## src/rtl/led_pattern_gen.sv

```systemverilog
// LED pattern generator: binary count, bounce scanner, blink-all and PWM
// breathing. A prescaler derived from TICK_DIV and the speed input produces the
// pattern step rate; pause/step allow freezing and single-stepping the pattern.
// The LED outputs are registered and can be driven active-low or active-high.
module led_pattern_gen #(
    parameter int NUM_LEDS   = 6,
    parameter int TICK_DIV   = 13500000,
    parameter int PWM_BITS   = 8,
    parameter bit ACTIVE_LOW = 1'b1
) (
    input  logic                clk,
    input  logic                rst,
    input  logic [1:0]          mode,
    input  logic [1:0]          speed,
    input  logic                pause,
    input  logic                step,
    output logic [NUM_LEDS-1:0] led,
    output logic                tick
);

    // Prescaler only has to hold TICK_DIV-1.
    localparam int PRE_W = $clog2(TICK_DIV);
    // The scanner position needs at least one bit, even for a single LED.
    localparam int POS_W = (NUM_LEDS > 1) ? $clog2(NUM_LEDS) : 1;

    localparam logic [POS_W-1:0]    POS_MAX  = POS_W'(NUM_LEDS - 1);
    localparam logic [PWM_BITS-1:0] DUTY_MAX = {PWM_BITS{1'b1}};
    // XOR mask that turns a logical pattern into pin levels.
    localparam logic [NUM_LEDS-1:0] LED_OFF  = {NUM_LEDS{ACTIVE_LOW}};

    typedef enum logic [1:0] {
        MODE_BINARY  = 2'd0,
        MODE_SCAN    = 2'd1,
        MODE_BLINK   = 2'd2,
        MODE_BREATHE = 2'd3
    } mode_t;

    // Registered state
    mode_t               r_mode_q;
    logic [PRE_W-1:0]    r_presc;
    logic [NUM_LEDS-1:0] r_count;
    logic [POS_W-1:0]    r_pos;
    logic                r_scan_down;
    logic                r_phase;
    logic [PWM_BITS-1:0] r_duty;
    logic                r_duty_down;
    logic [PWM_BITS-1:0] r_pwm;
    logic                r_tick;
    logic [NUM_LEDS-1:0] r_led;

    // Next-state values
    logic                w_mode_chg;
    logic [31:0]         w_limit_m1;
    logic                w_step_en;
    logic [PRE_W-1:0]    w_presc_next;
    logic [NUM_LEDS-1:0] w_count_next;
    logic [POS_W-1:0]    w_pos_next;
    logic                w_scan_down_next;
    logic                w_phase_next;
    logic [PWM_BITS-1:0] w_duty_next;
    logic                w_duty_down_next;
    logic [PWM_BITS-1:0] w_pwm_next;
    logic                w_breathe_on;
    logic [NUM_LEDS-1:0] w_pattern;
    logic [NUM_LEDS-1:0] w_led_next;

    // Prescaler and step generation; a mode change restarts the step period.
    always_comb begin
        w_mode_chg   = (mode != r_mode_q);
        w_limit_m1   = (32'(TICK_DIV) >> speed) - 32'd1;
        w_presc_next = r_presc;
        w_step_en    = 1'b0;
        if (w_mode_chg) begin
            w_presc_next = '0;
        end else if (pause) begin
            // Prescaler frozen; a step pulse forces exactly one pattern step.
            w_step_en = step;
        end else if (32'(r_presc) >= w_limit_m1) begin
            // ">=" so that a speed increase that leaves the count past the
            // new limit wraps right away instead of running to overflow.
            w_presc_next = '0;
            w_step_en    = 1'b1;
        end else begin
            w_presc_next = r_presc + PRE_W'(1);
        end
    end

    // Pattern state update for the active mode; mode change resets everything.
    always_comb begin
        w_count_next     = r_count;
        w_pos_next       = r_pos;
        w_scan_down_next = r_scan_down;
        w_phase_next     = r_phase;
        w_duty_next      = r_duty;
        w_duty_down_next = r_duty_down;
        // PWM counter free-runs, independent of pause and mode.
        w_pwm_next       = r_pwm + PWM_BITS'(1);
        if (w_mode_chg) begin
            w_count_next     = '0;
            w_pos_next       = '0;
            w_scan_down_next = 1'b0;
            w_phase_next     = 1'b0;
            w_duty_next      = '0;
            w_duty_down_next = 1'b0;
        end else if (w_step_en) begin
            case (r_mode_q)
                MODE_BINARY: begin
                    w_count_next = r_count + NUM_LEDS'(1);
                end
                MODE_SCAN: begin
                    // Direction flips when an end is reached, so each end
                    // position is shown for a single step only.
                    if (NUM_LEDS > 1) begin
                        if (!r_scan_down) begin
                            w_pos_next = r_pos + POS_W'(1);
                            if (w_pos_next == POS_MAX) begin
                                w_scan_down_next = 1'b1;
                            end
                        end else begin
                            w_pos_next = r_pos - POS_W'(1);
                            if (w_pos_next == '0) begin
                                w_scan_down_next = 1'b0;
                            end
                        end
                    end
                end
                MODE_BLINK: begin
                    w_phase_next = ~r_phase;
                end
                default: begin
                    // Triangle sweep of duty with single-step endpoints.
                    if (!r_duty_down) begin
                        w_duty_next = r_duty + PWM_BITS'(1);
                        if (w_duty_next == DUTY_MAX) begin
                            w_duty_down_next = 1'b1;
                        end
                    end else begin
                        w_duty_next = r_duty - PWM_BITS'(1);
                        if (w_duty_next == '0) begin
                            w_duty_down_next = 1'b0;
                        end
                    end
                end
            endcase
        end
    end

    // Breathing: all LEDs lit while the PWM counter is below the duty value.
    assign w_breathe_on = (w_pwm_next < w_duty_next);

    // Per-LED pattern bit, selected by the mode that will be in effect after
    // this edge (the registered mode always follows the input).
    generate
        for (genvar gi = 0; gi < NUM_LEDS; gi++) begin : g_pattern
            assign w_pattern[gi] =
                (mode == MODE_BINARY) ? w_count_next[gi] :
                (mode == MODE_SCAN)   ? (w_pos_next == POS_W'(gi)) :
                (mode == MODE_BLINK)  ? w_phase_next :
                                        w_breathe_on;
        end
    endgenerate

    assign w_led_next = w_pattern ^ LED_OFF;

    // State register, registered tick and LED outputs.
    always_ff @(posedge clk) begin
        if (rst) begin
            r_mode_q    <= MODE_BINARY;
            r_presc     <= '0;
            r_count     <= '0;
            r_pos       <= '0;
            r_scan_down <= 1'b0;
            r_phase     <= 1'b0;
            r_duty      <= '0;
            r_duty_down <= 1'b0;
            r_pwm       <= '0;
            r_tick      <= 1'b0;
            r_led       <= LED_OFF;
        end else begin
            r_mode_q    <= mode_t'(mode);
            r_presc     <= w_presc_next;
            r_count     <= w_count_next;
            r_pos       <= w_pos_next;
            r_scan_down <= w_scan_down_next;
            r_phase     <= w_phase_next;
            r_duty      <= w_duty_next;
            r_duty_down <= w_duty_down_next;
            r_pwm       <= w_pwm_next;
            r_tick      <= w_step_en;
            r_led       <= w_led_next;
        end
    end

    assign led  = r_led;
    assign tick = r_tick;

endmodule

```

## config.mk

```make
export PLATFORM = ihp-sg13g2
export DESIGN_NAME = led_pattern_gen
export DESIGN_NICKNAME = d
export VERILOG_FILES = /design/src/rtl/led_pattern_gen.sv
export SDC_FILE = /design/constraint.sdc
export NUM_CORES = 1
export LEC_CHECK = 0
export BUFFER_PORTS_ARGS = -buffer_cell sg13g2_buf_2
export CAP_MARGIN = 20
export CORE_ASPECT_RATIO = 1.75
export CORE_UTILIZATION = 40
export DETAILED_ROUTE_END_ITERATION = 7
export GPL_ROUTABILITY_DRIVEN = 0
export HOLD_SLACK_MARGIN = 0.1
export SYNTH_ARGS = -nofsm -noshare
export SYNTH_HDL_FRONTEND = slang
export SYNTH_SLANG_ARGS = --single-unit
export TNS_END_PERCENT = 10
```

## constraint.sdc

```tcl
create_clock -name clk -period 2.1 [get_ports clk]
set_input_delay 0 -clock clk [delete_from_list [all_inputs] [get_ports clk]]
set_output_delay 0 -clock clk [all_outputs]
set_load 0.02 [all_outputs]
```

# Word-level counts from Yosys, hierarchy flattened
# Index checks and enable logic that the tools add are counted.
[word_totals]
out_inout_bits = 7
register_bits = 61
[op_classes]
shifts = 1
reduce_logical = 9
eq_ne = 12
add_sub_neg = 8
bitwise_logic = 3
mux = 37
magnitude_cmp = 2
[ops]
columns = ["op", "n"]
rows = [
  ["$ge A24 B32 Y1", 1],
  ["$mux W8", 4],
  ["$shr A24 B2 Y32 const A", 1],
  ["$sub A32 B1 Y32 const B", 1],
  ["$mux W1", 25],
  ["$add A24 B1 Y24 const B", 1],
  ["$mux W24", 1],
  ["$mux W6", 3],
  ["$add A8 B1 Y8 const B", 2],
  ["$mux W3", 4],
  ["$eq A3 B3 Y1 const B", 3],
  ["$eq A8 B8 Y1 const B", 1],
  ["$logic_not A8 Y1", 1],
  ["$lt A8 B8 Y1", 1],
  ["$sub A8 B1 Y8 const B", 1],
  ["$add A6 B1 Y6 const B", 1],
  ["$eq A3 B2 Y1 const B", 2],
  ["$logic_not A3 Y1", 2],
  ["$not A6 Y6", 1],
  ["$eq A2 B1 Y1 const B", 2],
  ["$eq A2 B2 Y1 const B", 2],
  ["$logic_not A2 Y1", 2],
  ["$reduce_and A2 Y1", 2],
  ["$add A3 B1 Y3 const B", 1],
  ["6 further kinds", 7],
]

# Longest topological paths before layout
# Gate-level depths: netlist of the first run.
[depth]
ltp_word = 13
ltp_mapped = 16
depth_no_buf = 11

# Worst setup path before layout of the first run
# Ideal clock, no wire load.
[synth_timing]
kind = "reg2reg"
startpoint = "reg r_presc[20]"
endpoint = "reg r_led[0], in the netlist led[0]"
period_less_slack_ps = 2006
setup_time_ps = 122
setup_slack_ps = 94
path_stages_with_launch = 16
arrival_ps = 1884
n_path_buf = 4
cell_sequence = "dfrbpq_1 buf_16 nand2b_2 nor4_1 or3_2 o21ai_1 or4_1 buf_4 buf_16 a221oi_1 xor2_1 a22oi_1 or4_1 a221oi_1 buf_2 o21ai_1"
[synth_via]
elab_chain_cells = 11
word_cells_on_any_way = 18
[synth_rtl]
columns = ["item", "line_no", "rtl"]
rows = [
  ["start: declaration", "40", "logic [PRE_W-1:0] r_presc;"],
  ["start signal: assignment", "181", "r_presc <= w_presc_next;"],
  ["$ge A24 B32 Y1 *", "78", "end else if (32'(r_presc) >= w_limit_m1) begin"],
  ["$mux W1 *", "78", ""],
  ["$mux W1 *", "75", "end else if (pause) begin"],
  ["$mux W1 *", "73", "if (w_mode_chg) begin"],
  ["$mux W8", "105", "end else if (w_step_en) begin"],
  ["$mux W8", "98", "if (w_mode_chg) begin"],
  ["$lt A8 B8 Y1", "149", "assign w_breathe_on = (w_pwm_next < w_duty_next);"],
  ["$mux W1", "158", "(mode == MODE_BLINK) ? w_phase_next :"],
  ["$mux W1", "157", "(mode == MODE_SCAN) ? (w_pos_next == POS_W'(gi)) :"],
  ["$mux W1 *", "156", "(mode == MODE_BINARY) ? w_count_next[gi] :"],
  ["$not A6 Y6 (no line) *", "n/a", ""],
  ["end signal: assignment", "190", "r_led <= w_led_next;"],
  ["end: declaration", "49", "logic [NUM_LEDS-1:0] r_led;"],
]
# Every way passes the cells marked *; elsewhere a longest branch is shown, timed or not.
# A chain may end at the register's enable or synchronous reset.

# Worst setup path in the final report of the first run
[layout_timing]
startpoint = "reg r_presc[12]"
endpoint = "reg r_led[3], in the netlist led[3]"
# The elaborated chain is that of the path after synthesis.

==> results.yml, run 1 <==
status:
  status: "complete, but fails checks"
  violations: "fanout limit, setup timing"
die:
  die_w_um: 143
  core_area_mm2: 0.0198
  die_height_um: 224
  num_rows: 49
  dieArea_mm2: 0.0319
  well_tap_count: 0
  initial_core_util_pct: 41.0
  io_pins: 15
logic_synthesis:
  yosys_warnings: 1
  ys_ff_latch: 61
  synth_cells: 590
  synth.avg_cell_area_um2: 13.8
  syn_area_mm2: 0.00813
  synth.top_cell.area_share_pct: 36.8
  ys_types: 38
  yosys-top-cells-area: "dfrbpq_1 (37%), a21oi_1 (6.5%), nor2_1 (6.4%)"
  yosysTopAreaCell: "dfrbpq_1"
  ys_seq_area_share_pct: 36.8
clock_network:
  cts.sink_count: 61
  numCtsBuffers: 17
  cts_root_buffer: "buf_8"
  clk_latency_ps: 290
  cts_buffer_depth: 2
  ctsHtreeMaxLevel: 4
  cts_tree: "done"
  clkTransAtPathRegs_ps: 30
sta:
  worstMarginPinSlew_ps: 295
  setup_slack_ps: -92.9
  finalSetupViolCount: 6
  fin_skew_ps: 5.52
  final_max_slew_viol_count: 0
  rsz0062_at_grt: "true"
  whs_ps: 172
  slew_headroom_pct: 88.2
  period_minus_slack_ps: 2190
  fmax_mhz: 456
  drv_fanout: 1
  fin_crit_sh_pct: 104
  timing_hold_violations_final: 0
power_and_ir_drop:
  powerDensity_mw_per_mm2: 337
  power_mw: 3.34
  p_leak_nw: 666
  max-vdd-ir-drop_uv: 4440
drt:
  avgViaCountPerCell: 6.03
  ant_nets: 0
  wl_metal3_um: 5070
  drt-initial-drc-count: 346
  avgRoutedWirePerCell_um: 21.0
  drc: 0
  wl_metal4_um: 1080
  finalWirelength_um: 15400
  vias: 4418
  drt-metal2-wl_um: 9250
  dr.pass1.iters: 4
setup_path:
  reg2reg_to: "led[3]"
  start_kind: "flop"
  end_kind: "flop"
  required_ps: 2270
  reg2reg_setup_slack_ps: -90
  critPathKind: "reg2reg"
  crit-reg2reg-launch: "r_presc[12]"
  cp_max_fo: 6
  arrival_ps: 2360
  reg2reg_depth: 14
grt:
  track_usage_pct: 6.72
  grt_pass1_vias: 4078
  antenna_found_initial: 0
  overflow: 0
  grt_start_max_net_pins: 17
  grt_pass1_wl_um: 24600
final_layout:
  diodes: 0
  syn2layout_area_growth_pct: 22.0
  nNetsFinal: 740
  utilization_pct: 50.0
  drive_gt1_share_pct: 11.1
  most-common-layout-cells: "buf_1 (79), nor2_1 (72), tiehi (61), dfrbpq_1 (55), o21ai_1 (54)"
  final_common_cell: "buf_1"
placed_design:
  port_buffers: 14
  hpwl_um: 11900
run:
  cap_violations: 0
hold_path:
  hold_end: "r_phase"
  hp-start: "step"
  hold_depth: 5
  hp-class: "in2reg"
-- cell usage after synthesis --
| cell | count |
|---|---|
| nor3_2 | 2 |
| nor4_1 | 9 |
| and3_1 | 5 |
| and2_1 | 21 |
| nand4_1 | 17 |
| nand2b_2 | 1 |
| xnor2_1 | 20 |
| or3_1 | 3 |
| and4_1 | 3 |
| nand3_1 | 19 |
| inv_1 | 25 |
| nor2b_1 | 10 |
| buf_16 | 2 |
| a22oi_1 | 14 |
| buf_4 | 5 |
| inv_2 | 1 |
| buf_8 | 2 |
| buf_1 | 33 |
| or3_2 | 1 |
| nor2_2 | 2 |
| buf_2 | 12 |
| tiehi | 1 |
| mux2_1 | 8 |
| dfrbpq_1 | 61 |
| nor2b_2 | 1 |
| a21oi_1 | 58 |
| nand3b_1 | 17 |
| nor2_1 | 72 |
| nand2b_1 | 20 |
| or2_1 | 7 |
| a21oi_2 | 1 |
| a221oi_1 | 8 |
| nor3_1 | 11 |
| nand2_1 | 37 |
| xor2_1 | 9 |
| a21o_1 | 13 |
| or4_1 | 5 |
| o21ai_1 | 54 |
-- worst max-delay path, cell delays in order, from the launching register on --
cell and delay, ps:
dfrbpq_1 170, and2_1 90, nand4_1 110, buf_4 120
nor3_2 60, a21oi_1 70, or4_1 270, buf_2 110
a21oi_2 100, mux2_1 210, a22oi_1 100, nand4_1 180
a221oi_1 230, buf_2 160, o21ai_1 80
-- per-layer routing --
layer | GRT usage [%] | part of all wire, %
Metal2 | 19.7 | 60
Metal3 | 8.06 | 33
Metal4 | 0.180 | 7.0
Metal5 | 0 | 0.11
-- metrics by stage --
| step | instance area, um^2 | TNS [ps] | setup WS (ps) | cells |
|---|---|---|---|---|
| floorplan | 8570 | 0 | 93.7 | 650 |
| global placement | 8850 | -905 | -152 | 700 |
| detailed placement | 8850 | -1080 | -181 | 700 |
| CTS | 9890 | -322 | -57.4 | 733 |
| global route | 9920 | -1430 | -233 | 733 |
| finish | 9920 | -473 | -92.9 | 733 |
-- registers in the layout, indices dropped and copies added, names as in the netlist --
name,flops
led,6
r_count,6
r_duty,8
r_duty_down,1
r_mode_q,2
r_phase,1
r_pos,3
r_presc,24
r_pwm,8
r_scan_down,1
tick,1
-- cells by family (layout without fill, tap and decap cells) --
logic type	after synthesis	after routing	share of synthesized area, %
buf+inv	80	163	8.64
xor+xnor	29	29	5.18
flops	61	61	36.8
mux	8	8	1.79
simple gates	263	263	29.5
other cells	1	61	0.0893
compound gates	148	148	18.0
-- worst max-delay path by stage --
stage                 from      to  slack, ps  cells past startpoint
2_1_floorplan  r_presc[20]  led[0]         90                     15
3_3_place_gp   r_presc[13]  led[1]       -150                     12
6_report       r_presc[12]  led[3]        -90                     14
5_1_grt        r_presc[12]  led[3]       -230                     14
3_5_place_dp   r_presc[13]  led[3]       -180                     13
4_1_cts        r_presc[21]  led[3]        -60                     13
-- power breakdown --
part           internal [mW]  total, mW  switching [mW]
Clock                   1.14       1.58           0.434
Combinational         0.0651      0.180           0.115
Sequential              1.58       1.59         0.00719
Total                   2.79       3.34           0.556
-- layout make-up --
| class | instances | area, um^2 |
|---|---|---|
| clock buffer | 17 | 749 |
| clock inverter | 3 | 16.3 |
| fill | 1192 | 9910 |
| inverter | 26 | 145 |
| multi-input combinational | 448 | 4530 |
| sequential | 61 | 3000 |
| tie | 61 | 443 |
| timing repair buffer | 117 | 1030 |
-- repair_timing --
item / in CTS / in global routing
setup endpoints to repair: 7 / 9
hold buffers: 5 / 0
pin swaps: 14 / 14
setup buffers: 8 / 0
resized for setup: 24 / 6
hold endpoints to repair: 23 / 0
Note: power is estimated with default switching activity, not from simulation.
==> inputs of run 2 (changes only) <==
CORE_ASPECT_RATIO = 0.8   (was 1.75)
==> run 2 against run 1 <==
Effect of this change: the flow still finishes with violations (fanout limit, setup timing); core utilization is 0.29 points higher; global-route usage is 0.071 points lower; clock-buffer cell count stayed put; combinational power is 3% higher; via count is 0.93% lower; worst setup slack better by 83 ps; worst hold slack better by 3.4 ps; first-iteration DRC count is 12% lower; fmax is 3.9% higher; power is 0.46% higher; critical path depth stayed put; non-clock buffer count is 5 lower; largest cell class unchanged; largest power group unchanged.
==> results.yml, run 2 (synthesis gave the netlist of run 1 again) <==
final_layout:
  top_register: "r_presc"
  fill_cells: 1146
  drive_gt1_share_pct: 13.5
  most-common-layout-cells: "nor2_1 (71), buf_1 (68), tiehi (61), o21ai_1 (54), dfrbpq_1 (50)"
  reg_top3: "r_presc: 24 flops, r_duty: 8 flops, r_pwm: 8 flops"
  final_common_cell: "nor2_1"
  syn2layout_area_growth_pct: 22.6
  final_area_mm2: 0.00997
  largest_register_ffs: 24
  nNetsFinal: 735
  diodes: 0
clock_network:
  clk_latency_ps: 290
  cts_buffer_depth: 2
  cts_root_buffer: "buf_8"
  ctsHtreeMaxLevel: 4
  cts_tree: "done"
  numCtsBuffers: 17
  cts.sink_count: 61
  clkTransAtPathRegs_ps: 30
drt:
  ant_nets: 0
  finalWirelength_um: 15600
  drc: 0
  wl_metal4_um: 473
  dr.pass1.iters: 4
  avgViaCountPerCell: 6.01
  drt-metal2-wl_um: 8390
  avgRoutedWirePerCell_um: 21.5
  drt-initial-drc-count: 303
  wl_metal3_um: 6770
  vias: 4377
die:
  die_w_um: 194
  die_height_um: 163
  well_tap_count: 0
  core_area_mm2: 0.0198
  io_pins: 15
  num_rows: 33
  initial_core_util_pct: 41.0
  dieArea_mm2: 0.0316
setup_path:
  required_ps: 2260
  critPathKind: "reg2reg"
  arrival_ps: 2270
  reg2reg_depth: 14
  start_kind: "flop"
  crit-reg2reg-launch: "r_presc[12]"
  crit_path_end: "r_scan_down"
  reg2reg_to: "r_scan_down"
  cp_max_fo: 8
  end_kind: "flop"
  crit_path_start: "r_presc[12]"
  reg2reg_setup_slack_ps: -10
power_and_ir_drop:
  power_mw: 3.36
  max-vdd-ir-drop_uv: 12700
  p_leak_nw: 671
  powerDensity_mw_per_mm2: 337
sta:
  drv_fanout: 1
  timing_hold_violations_final: 0
  slew_headroom_pct: 89.0
  finalSetupViolCount: 1
  fin_skew_ps: 9.28
  period_minus_slack_ps: 2110
  whs_ps: 175
  worstMarginPinSlew_ps: 276
  setup_slack_ps: -9.69
  final_max_slew_viol_count: 0
  rsz0062_at_grt: "true"
  fin_crit_sh_pct: 100
  fmax_mhz: 474
status:
  status: "complete, but fails checks"
  violations: "fanout limit, setup timing"
grt:
  antenna_found_initial: 0
  track_usage_pct: 6.65
  grt_pass1_vias: 4292
  overflow: 0
  grt_start_max_net_pins: 17
  grt_pass1_wl_um: 24900
run:
  cap_violations: 0
placed_design:
  place_area_mm2: 0.00878
  hpwl_um: 11400
  port_buffers: 14
hold_path:
  hp-class: "in2reg"
-- run 2: cell count changes in the layout (fill, tap and decap cells not counted), sizes merged --
cell | previous run | this run
buf | 129 | 124
-- run 2: critical path, cell delays in order, from the launching register on --
cell and delay, ps:
dfrbpq_1 170, and2_1 90, nand4_1 150, nor3_2 120, a21oi_1 70, or4_1 290, buf_2 140, a221oi_1 200
buf_8 140, buf_2 90, inv_1 50, nor3_1 130, a21oi_1 100, o21ai_1 100, nor2b_1 110
-- run 2: repair_timing --
item | CTS | global route
hold buffers | 5 | 0
pin swaps | 18 | 24
gates resized for setup | 16 | 32
endpoints found under the setup margin | 7 | 11
endpoints found under the hold margin | 16 | 0
setup buffers | 7 | 9
-- run 2: stage by stage --
step / worst slack, ps / utilization (%) / instances / TNS [ps]
2_1_floorplan: 93.7 / - / 650 / 0
3_3_place_gp: -13.1 / 44.3 / 687 / -58.2
3_5_place_dp: -74.0 / 44.3 / 687 / -418
4_1_cts: 3.70 / 49.2 / 719 / 0
5_1_grt: -128 / 50.3 / 728 / -875
6_report: -9.69 / 50.3 / 728 / -9.69
-- run 2: layer usage --
layer / share of wire [%] / GRT usage, % / vias to the layer above
Metal4: 3.0 / 0.0280 / 2
Metal2: 54 / 16.7 / 1973
Metal3: 43 / 10.5 / 107
Metal1: - / - / 2295
Metal5: 0.12 / 0 / -
-- run 2: how the worst min path moves through the flow --
stage	slack [ps]	cells after the start	start	end
after CTS	160	5	step	r_phase
after floorplan	50	1	rst	r_pwm[7]
after global placement	240	1	led[1]	led[1]
final	180	5	step	r_phase
after global routing	200	5	step	r_phase
after detailed placement	240	1	led[3]	led[3]
-- run 2: where the power goes --
part	total, mW	switching, mW	internal [mW]
Combinational	0.185	0.116	0.0684
Clock	1.59	0.444	1.14
Sequential	1.59	0.00757	1.58
Total	3.36	0.568	2.79
-- run 2: layout make-up --
type                            instances  area [um^2]  share of cell area [%]
Clock buffer                           17          749                    7.52
Clock inverter                          3         16.3                   0.164
Inverter                               26          145                    1.46
Multi-Input combinational cell        448         4560                    45.7
Sequential cell                        61         3010                    30.2
Tie cell                               61          443                    4.44
Timing Repair Buffer                  112         1050                    10.5
==> inputs of run 3 (changes only) <==
SETUP_SLACK_MARGIN = 0.1   (was unset)
==> run 3 against run 2 <==
Effect of this change: the run still ends with fanout limit, setup timing unresolved; non-clock buffer count grew 7; power is essentially flat; first-iteration DRC count increased by 6.9%; combinational power is essentially flat; sequential share of layout area fell by 0.075 points; critical path depth rose by 1; cell count up 0.96%; fmax is 6.1% lower; flip-flop and latch count is the same; register-to-register slack lost 140 ps; largest cell class unchanged; largest power group unchanged; highest routed layer is now Metal4.
==> results.yml, run 3 (synthesis gave the netlist of run 1 again) <==
status:
  status: "complete, but fails checks"
  violations: "fanout limit, setup timing"
drt:
  drt-initial-drc-count: 324
  drt-metal2-wl_um: 8390
  vias: 4544
  wl_metal4_um: 922
  avgRoutedWirePerCell_um: 22.0
  dr.pass1.iters: 5
  ant_nets: 0
  wl_metal3_um: 6880
  drc: 0
  avgViaCountPerCell: 6.18
  finalWirelength_um: 16200
final_layout:
  fin_cells: 735
  drive_gt1_share_pct: 12.5
  most-common-layout-cells: "buf_1 (72), nor2_1 (70), tiehi (61), o21ai_1 (54), a21oi_1 (54)"
  syn2layout_area_growth_pct: 22.8
  nNetsFinal: 742
  largest_register_ffs: 24
  reg_top3: "r_presc: 24 flops, r_duty: 8 flops, r_pwm: 8 flops"
  fill_cells: 1183
  final_area_mm2: 0.00998
  multiInputGateArea_mm2: 0.00451
  utilization_pct: 50.4
  seq_area_mm2: 0.00300
  top_register: "r_presc"
  final_common_cell: "buf_1"
  diodes: 0
clock_network:
  cts_tree: "done"
  numCtsBuffers: 17
  cts_buffer_depth: 2
  clk_latency_ps: 290
  cts_root_buffer: "buf_8"
  clkTransAtPathRegs_ps: 30
  cts.sink_count: 61
  ctsHtreeMaxLevel: 4
die:
  dieArea_mm2: 0.0316
  core_area_mm2: 0.0198
  die_height_um: 163
  num_rows: 33
  initial_core_util_pct: 41.0
  well_tap_count: 0
  io_pins: 15
  die_w_um: 194
sta:
  slew_headroom_pct: 88.7
  setup_slack_ps: -146
  final_max_slew_viol_count: 0
  drv_fanout: 1
  period_minus_slack_ps: 2250
  fin_skew_ps: 4.61
  fmax_mhz: 445
  timing_hold_violations_final: 0
  fin_crit_sh_pct: 107
  worstMarginPinSlew_ps: 283
  finalSetupViolCount: 8
  whs_ps: 167
  fin_tns_setup_ps: -877
  rsz0062_at_grt: "true"
setup_path:
  worstPathCellList: "nand2b_2 > nor4_1 > or3_2 > o21ai_1 > or4_1 > buf_1 > buf_8 > a221oi_1 > buf_8 > buf_4 > a21o_1 > nand3_1 > a21o_1 > o21ai_1 > o21ai_1"
  critPathBufInv: 4
  reg2reg_setup_slack_ps: -150
  crit-reg2reg-launch: "r_presc[20]"
  crit_slowest_cell: "or4_1"
  crit_family: "simple AND/OR/NAND/NOR gates"
  required_ps: 2270
  end_kind: "flop"
  cpPeakStageDelay_ps: 280
  cp_max_fo: 6
  critPathKind: "reg2reg"
  arrival_ps: 2420
  reg2reg_to: "led[0]"
  start_kind: "flop"
  cpMostUsedCell: "o21ai_1"
  reg2reg_depth: 15
grt:
  overflow: 0
  metal4_usage_pct: 0.547
  grt_pass1_vias: 4531
  track_usage_pct: 7.19
  grtUsagemetal3_pct: 11.0
  grt_pass1_wl_um: 26600
  grt_start_max_net_pins: 17
  grt_busiest_layer: "Metal2"
  antenna_found_initial: 0
  grt.metal2_usage_pct: 17.9
placed_design:
  place_area_mm2: 0.00878
  post-place-ws_ps: -161
  hpwl_um: 11600
  dp_cells: 687
  port_buffers: 14
power_and_ir_drop:
  power_mw: 3.36
  powerDensity_mw_per_mm2: 336
  max-vdd-ir-drop_uv: 13200
  p_leak_nw: 665
hold_path:
  hp-class: "in2reg"
  hold_end: "r_phase"
  hp-start: "step"
  hold_depth: 5
run:
  cap_violations: 0
[run 3: layout make-up]
cell class              count  share of cell area (%)
clock buffers              17                    7.51
clock inverters             3                   0.164
inverters                  26                    1.44
multi-input cells         448                    45.2
flip-flops and latches     61                    30.1
tie cells                  61                    4.43
repair buffers            119                    11.2
[run 3: worst register-to-register path, delay by kind of cell (launching register included)]
| family | cells | stage delay [ps] |
|---|---|---|
| and+or+nand+nor | 5 | 780 |
| AOI/OAI and AO/OA | 6 | 710 |
| DFF | 1 | 190 |
| buffers and inverters | 4 | 440 |
[run 3: power by group]
| group | internal, mW | switching [mW] | total, mW |
|---|---|---|---|
| registers | 1.58 | 0.00696 | 1.59 |
| clock network | 1.14 | 0.443 | 1.59 |
| logic | 0.0675 | 0.118 | 0.186 |
| total | 2.79 | 0.568 | 3.36 |
[run 3: worst max path at each step]
stage / from / end / slack, ps / cells after the start
after global placement: r_presc[18] / led[4] / -100 / 15
after detailed placement: r_presc[18] / led[4] / -160 / 15
final: r_presc[20] / led[0] / -150 / 15
after CTS: r_presc[20] / led[0] / -30 / 14
after floorplan: r_presc[20] / led[0] / 110 / 15
after global routing: r_presc[18] / led[1] / -280 / 14
[run 3: metal layers]
metal   share of wire [%]  up-vias
Metal5                  0        -
Metal4                5.7        0
Metal3                 42      193
Metal2                 52     2045
Metal1                  -     2306
[run 3: timing repair]
item	CTS	global route
hold buffers	6	0
setup buffers	21	1
pin swaps	19	15
endpoints found under the setup margin	9	26
resized for setup	22	19
hold endpoints to repair	19	0
